## config.mk

```make
export PLATFORM = ihp-sg13g2
export DESIGN_NAME = decode_stage_pipe
export DESIGN_NICKNAME = d
export VERILOG_FILES = /design/src/rtl/decode_pkg.sv /design/src/rtl/decode_stage_pipe_reg_file.sv /design/src/rtl/decode_stage_pipe.sv
export SDC_FILE = /design/constraint.sdc
export NUM_CORES = 2
export LEC_CHECK = 0
export ABC_AREA = 1
export BUFFER_PORTS_ARGS = -buffer_cell sg13g2_buf_2
export CORE_UTILIZATION = 38
export DETAILED_ROUTE_END_ITERATION = 7
export PLACE_DENSITY = 0.61
export SLEW_MARGIN = 25
export SYNTH_ARGS = -nofsm -noshare
export SYNTH_HDL_FRONTEND = slang
export SYNTH_SLANG_ARGS = --single-unit
```

## constraint.sdc

```tcl
create_clock -name clk -period 1.7 [get_ports clk]
set_clock_uncertainty 0.05 [all_clocks]
set_input_delay 0.17 -clock clk [delete_from_list [all_inputs] [get_ports clk]]
set_output_delay 0.17 -clock clk [all_outputs]
set_load 0.1 [all_outputs]
```

## src/rtl/decode_pkg.sv

```systemverilog
// rtl/decode_pkg.sv - opcodes, ALU classes, stall FSM states and control bundle for the decode stage
package decode_pkg;

    localparam logic [5:0] OP_RTYPE = 6'h00;
    localparam logic [5:0] OP_ADDI  = 6'h08;
    localparam logic [5:0] OP_LW    = 6'h23;
    localparam logic [5:0] OP_SW    = 6'h2B;
    localparam logic [5:0] OP_BEQ   = 6'h04;
    localparam logic [5:0] OP_J     = 6'h02;

    localparam logic [2:0] ALU_ADD   = 3'b000;
    localparam logic [2:0] ALU_SUB   = 3'b001;
    localparam logic [2:0] ALU_RTYPE = 3'b010;

    typedef enum logic {
        ST_RUN   = 1'b0,
        ST_STALL = 1'b1
    } state_e;

    typedef struct packed {
        logic [2:0] alu_op;
        logic       mem_read;
        logic       mem_write;
        logic       reg_write;
        logic       mem_to_reg;
        logic       alu_src;
        logic       branch;
        logic       jump;
    } ctrl_t;

    // Unknown opcodes fall through as a live NOP with every control low.
    function automatic ctrl_t decode_ctrl(input logic [5:0] opcode);
        ctrl_t c;
        c = '0;
        case (opcode)
            OP_RTYPE: begin
                c.alu_op    = ALU_RTYPE;
                c.reg_write = 1'b1;
            end
            OP_ADDI: begin
                c.alu_op    = ALU_ADD;
                c.alu_src   = 1'b1;
                c.reg_write = 1'b1;
            end
            OP_LW: begin
                c.alu_op     = ALU_ADD;
                c.alu_src    = 1'b1;
                c.mem_read   = 1'b1;
                c.mem_to_reg = 1'b1;
                c.reg_write  = 1'b1;
            end
            OP_SW: begin
                c.alu_op    = ALU_ADD;
                c.alu_src   = 1'b1;
                c.mem_write = 1'b1;
            end
            OP_BEQ: begin
                c.alu_op = ALU_SUB;
                c.branch = 1'b1;
            end
            OP_J: begin
                c.jump = 1'b1;
            end
            default: c = '0;
        endcase
        return c;
    endfunction

endpackage

```

## src/rtl/decode_stage_pipe_reg_file.sv

```systemverilog
// rtl/decode_stage_pipe_reg_file.sv - register file, two async read ports and one clocked write port
module reg_file_p
    import decode_pkg::*;
#(
    parameter int XLEN     = 32,
    parameter int NREGS    = 32,
    parameter bit ZERO_REG = 1'b1,
    localparam int AW      = $clog2(NREGS)
) (
    input  logic            clk,
    input  logic            rst,
    input  logic            we,
    input  logic [AW-1:0]   waddr,
    input  logic [XLEN-1:0] wdata,
    input  logic [AW-1:0]   raddr_a,
    output logic [XLEN-1:0] rdata_a,
    input  logic [AW-1:0]   raddr_b,
    output logic [XLEN-1:0] rdata_b
);

    logic [XLEN-1:0] mem_q [NREGS];
    logic [XLEN-1:0] mem_d [NREGS];

    always_comb begin
        mem_d = mem_q;
        if (we && !(ZERO_REG && (waddr == '0))) begin
            mem_d[waddr] = wdata;
        end
    end

    always_ff @(posedge clk or negedge rst) begin
        if (!rst) begin
            for (int i = 0; i < NREGS; i++) begin
                mem_q[i] <= '0;
            end
        end else begin
            mem_q <= mem_d;
        end
    end

    // A same-cycle write is not visible here; the array only changes on the edge.
    assign rdata_a = (ZERO_REG && (raddr_a == '0)) ? '0 : mem_q[raddr_a];
    assign rdata_b = (ZERO_REG && (raddr_b == '0)) ? '0 : mem_q[raddr_b];

endmodule

```

## src/rtl/decode_stage_pipe.sv

```systemverilog
// rtl/decode_stage_pipe.sv - MIPS-subset decode stage with ID/EX register; DECODE_WB_BYPASS_EN adds write-back bypass
module decode_stage_pipe
    import decode_pkg::*;
#(
    parameter int XLEN     = 32,
    parameter int NREGS    = 32,
    parameter bit ZERO_REG = 1'b1,
    localparam int AW      = $clog2(NREGS)
) (
    input  logic            clk,
    input  logic            rst,
    input  logic            if_valid,
    input  logic [31:0]     if_instr,
    input  logic [XLEN-1:0] if_pc,
    output logic            id_ready,
    input  logic            flush,
    input  logic            ex_ready,
    input  logic            wb_we,
    input  logic [AW-1:0]   wb_addr,
    input  logic [XLEN-1:0] wb_data,
    output logic            ex_valid,
    output logic [XLEN-1:0] ex_pc,
    output logic [XLEN-1:0] ex_rs_data,
    output logic [XLEN-1:0] ex_rt_data,
    output logic [XLEN-1:0] ex_imm,
    output logic [XLEN-1:0] ex_jtarget,
    output logic [AW-1:0]   ex_dst,
    output logic [AW-1:0]   ex_rs,
    output logic [AW-1:0]   ex_rt,
    output logic [2:0]      ex_alu_op,
    output logic [5:0]      ex_func,
    output logic            ex_mem_read,
    output logic            ex_mem_write,
    output logic            ex_reg_write,
    output logic            ex_mem_to_reg,
    output logic            ex_alu_src,
    output logic            ex_branch,
    output logic            ex_jump
);

    typedef struct packed {
        logic            valid;
        logic [XLEN-1:0] pc;
        logic [XLEN-1:0] rs_data;
        logic [XLEN-1:0] rt_data;
        logic [XLEN-1:0] imm;
        logic [XLEN-1:0] jtarget;
        logic [AW-1:0]   dst;
        logic [AW-1:0]   rs;
        logic [AW-1:0]   rt;
        logic [5:0]      func;
        ctrl_t           ctrl;
    } idex_t;

    idex_t  idex_q, idex_d, fetched;
    state_e state_q, state_d;

    logic [5:0]      opcode;
    logic [AW-1:0]   rs_idx, rt_idx, rd_idx;
    logic [XLEN-1:0] rf_rs, rf_rt, rs_val, rt_val, pc4;
    logic            adv, hz, accept;

    assign opcode = if_instr[31:26];
    assign rs_idx = if_instr[21 +: AW];
    assign rt_idx = if_instr[16 +: AW];
    assign rd_idx = if_instr[11 +: AW];

    reg_file_p #(
        .XLEN    (XLEN),
        .NREGS   (NREGS),
        .ZERO_REG(ZERO_REG)
    ) u_reg_file (
        .clk    (clk),
        .rst    (rst),
        .we     (wb_we),
        .waddr  (wb_addr),
        .wdata  (wb_data),
        .raddr_a(rs_idx),
        .rdata_a(rf_rs),
        .raddr_b(rt_idx),
        .rdata_b(rf_rt)
    );

`ifdef DECODE_WB_BYPASS_EN
    always_comb begin
        rs_val = rf_rs;
        rt_val = rf_rt;
        if (wb_we && (wb_addr == rs_idx) && !(ZERO_REG && (rs_idx == '0))) rs_val = wb_data;
        if (wb_we && (wb_addr == rt_idx) && !(ZERO_REG && (rt_idx == '0))) rt_val = wb_data;
    end
`else
    assign rs_val = rf_rs;
    assign rt_val = rf_rt;
`endif

    assign adv = ex_ready | ~idex_q.valid;
    assign hz  = if_valid & idex_q.valid & idex_q.ctrl.mem_read & idex_q.ctrl.reg_write
               & ((idex_q.dst == rs_idx) | (idex_q.dst == rt_idx))
               & ~(ZERO_REG & (idex_q.dst == '0));

    always_ff @(posedge clk or negedge rst) begin
        if (!rst) begin
            state_q <= ST_RUN;
        end else begin
            state_q <= state_d;
        end
    end

    always_comb begin
        state_d = state_q;
        case (state_q)
            ST_RUN:   if (hz && adv) state_d = ST_STALL;
            ST_STALL: state_d = ST_RUN;
            default:  state_d = ST_RUN;
        endcase
        if (flush) state_d = ST_RUN;
    end

    // The bubble loaded on entry to STALL empties ID/EX, so the retry is always taken.
    always_comb begin
        id_ready = 1'b0;
        if (!flush) begin
            id_ready = (state_q == ST_STALL) ? 1'b1 : (adv & ~hz);
        end
    end

    assign accept = if_valid & id_ready;
    assign pc4    = if_pc + XLEN'(4);

    always_comb begin
        fetched         = '0;
        fetched.valid   = 1'b1;
        fetched.pc      = if_pc;
        fetched.rs_data = rs_val;
        fetched.rt_data = rt_val;
        fetched.imm     = {{(XLEN-16){if_instr[15]}}, if_instr[15:0]};
        fetched.jtarget = (pc4 & ~XLEN'(32'h0FFF_FFFF)) | XLEN'({if_instr[25:0], 2'b00});
        fetched.dst     = (opcode == OP_RTYPE) ? rd_idx : rt_idx;
        fetched.rs      = rs_idx;
        fetched.rt      = rt_idx;
        fetched.func    = if_instr[5:0];
        fetched.ctrl    = decode_ctrl(opcode);
    end

    always_comb begin
        idex_d = idex_q;
        if (flush) begin
            idex_d = '0;
        end else if (adv) begin
            idex_d = accept ? fetched : '0;
        end
    end

    always_ff @(posedge clk or negedge rst) begin
        if (!rst) begin
            idex_q <= '0;
        end else begin
            idex_q <= idex_d;
        end
    end

    assign ex_valid      = idex_q.valid;
    assign ex_pc         = idex_q.pc;
    assign ex_rs_data    = idex_q.rs_data;
    assign ex_rt_data    = idex_q.rt_data;
    assign ex_imm        = idex_q.imm;
    assign ex_jtarget    = idex_q.jtarget;
    assign ex_dst        = idex_q.dst;
    assign ex_rs         = idex_q.rs;
    assign ex_rt         = idex_q.rt;
    assign ex_func       = idex_q.func;
    assign ex_alu_op     = idex_q.ctrl.alu_op;
    assign ex_mem_read   = idex_q.ctrl.mem_read;
    assign ex_mem_write  = idex_q.ctrl.mem_write;
    assign ex_reg_write  = idex_q.ctrl.reg_write;
    assign ex_mem_to_reg = idex_q.ctrl.mem_to_reg;
    assign ex_alu_src    = idex_q.ctrl.alu_src;
    assign ex_branch     = idex_q.ctrl.branch;
    assign ex_jump       = idex_q.ctrl.jump;

endmodule

```

### Word level (Yosys, flattened, before mapping)

Cells that the tools add are included.

* register bits: 1217
* input bits: 107
* output and inout bits: 193
* word-level logic and storage cells: 119

* add/subtract/negate cells: 1
* order comparisons: 4
* eq/ne operators: 7
* multiplexer cells: 27
* bitwise operators: 17
* reduce and logical (&&, ||, !) cells: 12

Operator list (number)
* bitwise mux 1024 bit: 1
* two-way mux 192 bit: 3
* binary-select mux 32 bit (select 5 bit): 2
* two-way mux 32 bit: 7
* demux 32 bit (select 5 bit): 1
* adder 32 x 3 -> 32 bit (second input constant): 1
* OR 32 x 28 -> 32 bit: 1
* logical NOT 5 bit: 4
* greater-or-equal comparator 6 bit (second input constant): 3
* inverter 5 -> 6 bit: 3
* == test 6 bit (second input constant): 2
* == test 5 bit: 2
* two-way mux 1 bit: 10
* AND 1 bit: 7
* == test 6 x 2 -> 1 bit (second input constant): 1
* == test 6 x 3 -> 1 bit (second input constant): 1
* == test 6 x 4 -> 1 bit (second input constant): 1
* logical NOT 6 bit: 1
* less-than comparator 6 x 1 -> 1 bit (second input constant): 1
* OR reduction 3 bit: 2
* two-way mux 5 bit: 1
* inverter 1 bit: 4
* case mux 2 bit (2 select lines): 1
* logical AND 1 bit: 3
* other kinds (4): 5

### Logic depth before layout (Yosys ltp)

* word-level depth: 13
* mapped depth: 17
* mapped depth without buffers: 12

### Modules after synthesis

A second synthesis with hierarchy kept.

* cell total of the unflattened synthesis: 8837
* area total of the unflattened synthesis: 123935.8 um2

By module, submodules not included
* reg_file_p: times used 1, cells an instance 8077, area an instance 111880.9 um2, seq. area each 48596.9 um2
* decode_stage_pipe: times used 1, cells an instance 760, area an instance 12054.9 um2, seq. area each 6858.4 um2

### Least setup slack after synthesis

OpenSTA, ideal clock, no wires.

* path type: reg-to-reg
* start: reg idex_q, in the netlist ex_dst[3]
* end: reg idex_q, in the netlist ex_jtarget[22]
* setup time: 125 ps
* arrival: 1629 ps
* slack: -105 ps
* stages on the path, launching flop included: 12
* buffers on the path: 2
* clock period less this slack: 1805 ps
* path through: dfrbpq_1 -> buf_8 -> xor2_1 -> nor2_2 -> nand2_2 -> nand2_2 -> nand2_2 -> nand2_2 -> a21oi_1 -> buf_1 -> nand3_1 -> a21oi_1

* longest elaborated chain between the ends: 12

Ends and longest elaborated chain
* start: declaration: line decode_stage_pipe.sv:55 `idex_t idex_q, idex_d, fetched;`
* start signal: assignment: line decode_stage_pipe.sv:158 `idex_q <= idex_d;`
* == test 5 bit: line decode_stage_pipe.sv:98 `& ((idex_q.dst == rs_idx) | (idex_q.dst == rt_idx))`
* OR 1 bit: line decode_stage_pipe.sv:98
* AND 1 bit: line decode_stage_pipe.sv:98
* AND 1 bit *: line decode_stage_pipe.sv:99 `& ~(ZERO_REG & (idex_q.dst == '0));`
* inverter 1 bit *: line decode_stage_pipe.sv:123 `id_ready = (state_q == ST_STALL) ? 1'b1 : (adv & ~hz);`
* AND 1 bit *: line decode_stage_pipe.sv:123
* two-way mux 1 bit *: line decode_stage_pipe.sv:123
* two-way mux 1 bit *: line decode_stage_pipe.sv:122 `if (!flush) begin`
* via id_ready: line decode_stage_pipe.sv:15 `output logic id_ready,`
* AND 1 bit *: line decode_stage_pipe.sv:127 `assign accept = if_valid & id_ready;`
* two-way mux 192 bit *: line decode_stage_pipe.sv:150 `idex_d = accept ? fetched : '0;`
* two-way mux 192 bit *: line decode_stage_pipe.sv:149 `end else if (adv) begin`
* two-way mux 192 bit *: line decode_stage_pipe.sv:147 `if (flush) begin`

The timed path passes the listed nets; every way through them passes the cells marked *. The select of a mux whose other input is x is not followed.
A chain may end at the register's enable or synchronous reset.

### Worst setup path in the final report

* start: in if_instr[16]
* end: reg idex_q, in the netlist ex_rt_data[4]

* longest elaborated chain between the ends: 12

Ends and longest elaborated chain
* start: declaration: line decode_stage_pipe.sv:13 `input logic [31:0] if_instr,`
* == test 5 bit: line decode_stage_pipe.sv:98
* OR 1 bit: line decode_stage_pipe.sv:98
* AND 1 bit: line decode_stage_pipe.sv:98
* AND 1 bit: line decode_stage_pipe.sv:99
* inverter 1 bit: line decode_stage_pipe.sv:123
* AND 1 bit: line decode_stage_pipe.sv:123
* two-way mux 1 bit: line decode_stage_pipe.sv:123
* two-way mux 1 bit: line decode_stage_pipe.sv:122
* AND 1 bit: line decode_stage_pipe.sv:127
* two-way mux 192 bit *: line decode_stage_pipe.sv:150
* two-way mux 192 bit *: line decode_stage_pipe.sv:149
* two-way mux 192 bit *: line decode_stage_pipe.sv:147

Every way passes the cells marked *; elsewhere a longest branch is shown, timed or not. The select of a mux whose other input is x is not followed.

==> implementation parameters <==
Parameter                              Value

Run status
  Status    finished, violations left
  Violated checks    max-fanout violations

Setup path
  Stages on worst setup path    15
  Critical path required time    1970 ps
  Crit path max-delay cell type    sg13g2_nand3_1
  Slowest cell delay on critical path    210 ps
  Sum of buffers and inverters on the critical path    6
  Worst Path Class, Setup    input port to flop
  Largest delay share family, worst path    simple AND/OR/NAND/NOR gates
  R2R depth    10
  Critical path endpoint category    flop
  Startpoint type of the worst setup path    input port
  Worst-path maximum fanout    8
  Critical path, cell by cell    buf_2 -> buf_16 -> nor2_2 -> buf_4 -> inv_4 -> buf_8 -> nor2b_1 -> nor4_1 -> nor3_1 -> nor2_1 -> nand2_1 -> nand3_1 -> buf_4 -> nand2b_1 -> nand2_1
  Data arrival time of the critical path    ~1900 ps

Detailed routing
  Detail-routed via count per cell    7.08
  Final wirelength    372,000 microns
  Number of design-rule violations left by the first detailed-router iteration    5,932
  Detailed-router iteration count before antenna repair    5
  Post-route ant nets    0
  Via count of the routed design    66,200
  Drt drc    0
  Per-cell routed wire length    39.8 microns

Clock tree
  Inserted Clock Buffers    between 150 and 200
  Clock-pin transition on the worst setup and hold timing paths    30 ps
  Root Buffer    sg13g2_buf_16
  Clock tree from TritonCTS    done
  Clock sink count    1,132
  CTS max path bufs    4
  Worst-Skew Late Latency    roughly 440 ps
  Clock H-tree levels    5

Final layout
  Fraction of final layout cells sized beyond drive strength 1    15.4%
  Post-route cell area    138,000 sq um
  Fillers    17,600
  Diodes inserted    0
  Non-filler cells, final    roughly 9,400
  Multi-input gate area    about 46,000 sq um
  Area taken by flip-flops and latches    between 50,000 and 60,000 sq um
  Synthesis-to-layout area growth    21.5%
  Layout Nets    approximately 9,400

GRT
  Aggregate global routing overflow    0
  Pin count of the biggest net entering global routing    17
  Number of global-route vias before repair    62,700
  Antenna violations before repair    3
  All-layer global routing usage    13.6%
  First-pass GRT wire length    523,000 microns

Timing
  Tcrit/Tclk final    roughly 95%
  Final Hold Slack    between 90 and 100 ps
  Transition time at the pin with the least slew margin    441 ps
  Unrepaired setup endpoints after global routing    true
  # setup viols final    0
  F_max    622 MHz
  Final Slew Violations    0
  Number of max-fanout violations in the final report    1
  Tmin final    1610 ps
  Min setup slack post-route    roughly 93 ps
  Remaining max-slew budget at the tightest pin    approximately 82%
  Final number of hold-violating endpoints    0

Hold path
  Worst hold path type    input port to flop
  Number of cells on the worst hold path    3

Yosys
  Most frequent cell after synthesis    sg13g2_o21ai_1
  Parity-gate share of the synthesized area counting xor and xnor cells    less than 1%
  Primary FF master, synth    sg13g2_dfrbpq_1
  Simple logic cell fraction of the synthesized area    17.6%
  Count of mapped cells out of synthesis    slightly below 8,000
  Synthesized area per cell    14.6 sq um
  Area fraction of the dominant cell type after synthesis    48.6%
  Warning count from the yosys run    1
  Leading area contributor after synthesis    sg13g2_dfrbpq_1
  Ranking of synthesized cells by area    sg13g2_dfrbpq_1 49%, sg13g2_o21ai_1 14%, sg13g2_nand2_1 8.7%
  Portion of netlist area occupied by mux cells    0.175%
  Area fraction in compound gates after synthesis    roughly 23%
  Netlist area before placement    approximately 110,000 sq um
  Synth unique cells    33
  Most used standard cells in the synthesized netlist    1,761 x sg13g2_o21ai_1, 1,370 x sg13g2_nand2_1, 1,132 x sg13g2_dfrbpq_1, 838 x sg13g2_a21oi_1, 579 x sg13g2_inv_1
  Largest family of logic cells by synthesized area    compound AO/OA/AOI/OAI gates
  Fraction of the yosys area taken by sequential cells    48.6%
  Flop and latch count out of synthesis    1,132

Place
  Total cell area at the placement stage    128,000 sq um
  Count of placed standard cells including taps    9,066
  Routability congestion estimate    about 0.56
  Port Buf Inserts    296
  Total half-perimeter wirelength after legalization and detailed placement    288,000 microns
  Pre-CTS worst setup slack    -502 ps

Pwr
  Total leakage power    10.9 uW
  Pwr/cell area    roughly 580 nW/um^2
  Pwr Total    between 80,000 and 90,000 uW
  Largest voltage drop on the vdd net    38.0 mV

Die
  Effective utilization at floorplan    a little under two fifths
  Die Width    583 microns
  Count of standard-cell rows    144
  Number of ports placed on the die boundary    300
  Die span in y    583 microns
  Area of the core region    298,000 sq um
  Number of well taps    0
  Total Die Area    between 300,000 and 400,000 sq um

Job
  Max-Cap Viols    0
-- what timing repair did --
item | in CTS | in global routing
setup endpoints to repair | 1 | 48
gates cloned | 0 | 0
hold buffers | 77 | 0
setup buffers | 7 | 2
gates resized for setup | 5 | 11
pin swaps | 6 | 4
hold endpoints to repair | 141 | 0
-- registers in the layout, summed over array words and instances (netlist names), 2 cells and up --
name,count
u_reg_file.mem_q,992
ex_pc,32
ex_rs_data,32
ex_rt_data,32
ex_imm,16
ex_jtarget,6
ex_dst,5
ex_rs,4
ex_rt,4
ex_alu_op,2
-- worst paths after layout --
kind	from	end	slack (ps)
worst max-delay path	if_instr[16]	ex_rt_data[4]	90
worst min-delay path	wb_data[6]	u_reg_file.mem_q[582]	100
worst max register to register	ex_dst[3]	ex_rt[3]	110
worst min register to register	u_reg_file.mem_q[92]	u_reg_file.mem_q[92]	240
max in group asynchronous	rst	u_reg_file.mem_q[187]	460
min in group asynchronous	rst	u_reg_file.mem_q[559]	330
-- where the power goes --
| group | switching, uW | total [uW] | internal [uW] |
|---|---|---|---|
| clock network | 8800 | 26400 | 17500 |
| registers | 2310 | 44200 | 41900 |
| logic | 6360 | 10400 | 4010 |
-- layout make-up --
cell class              instances  area share (%)
clock inverters                 1         0.00786
repair buffers               2128            17.4
inverters                     593            2.36
multi-input cells            5291            33.4
tie cells                       3          0.0157
flip-flops and latches       1132            40.1
clock buffers                 205            6.71
-- layout by cell type (no fill, tap or decap), types with 75 or more instances in the layout --
master                instances
sg13g2_a21oi_1              837
sg13g2_a22oi_1              121
sg13g2_buf_1                911
sg13g2_buf_16               236
sg13g2_buf_2                659
sg13g2_buf_4                195
sg13g2_buf_8                255
sg13g2_dfrbpq_1            1126
sg13g2_dlygate4sd3_1         77
sg13g2_inv_1                579
sg13g2_nand2_1             1370
sg13g2_nand2b_1             184
sg13g2_nand3_1              533
sg13g2_nor2_1               143
sg13g2_nor3_1                75
sg13g2_o21ai_1             1761
-- cell families after synthesis --
kind of cell | after synthesis
xor gates and xnor gates | 13
muxes | 11
buffers and inverters | 1401
AOI/OAI and AO/OA | 2786
DFF | 1132
and+or+nand+nor | 2481
other | 1
-- worst reg2reg max path, stage delays in order, from the launching register on --
cell and delay [ps]:
sg13g2_dfrbpq_2 190, sg13g2_buf_1 100, sg13g2_nor3_2 100, sg13g2_a21oi_1 90, sg13g2_nand2_2 60, sg13g2_nand2_2 60, sg13g2_a21oi_2 120, sg13g2_buf_1 170
sg13g2_nand3_1 80, sg13g2_dlygate4sd3_1 390, sg13g2_a21oi_1 60
-- routing by layer --
layer   vias up  wire [microns]  track usage [%]
Metal5        -            2920            0.217
Metal4      169           29800             1.01
Metal3     3789          175000             23.5
Metal2    31900          164000             30.4
Metal1    30300               -                -
-- stage by stage --
stage	util, %	setup TNS, ps
after CTS	46.5	0
after global placement	42.9	-7960
after detailed placement	42.9	-12350
after floorplan	-	0
after global routing	46.5	-136
final	46.5	0
Note: power is estimated with default switching activity, not from simulation.
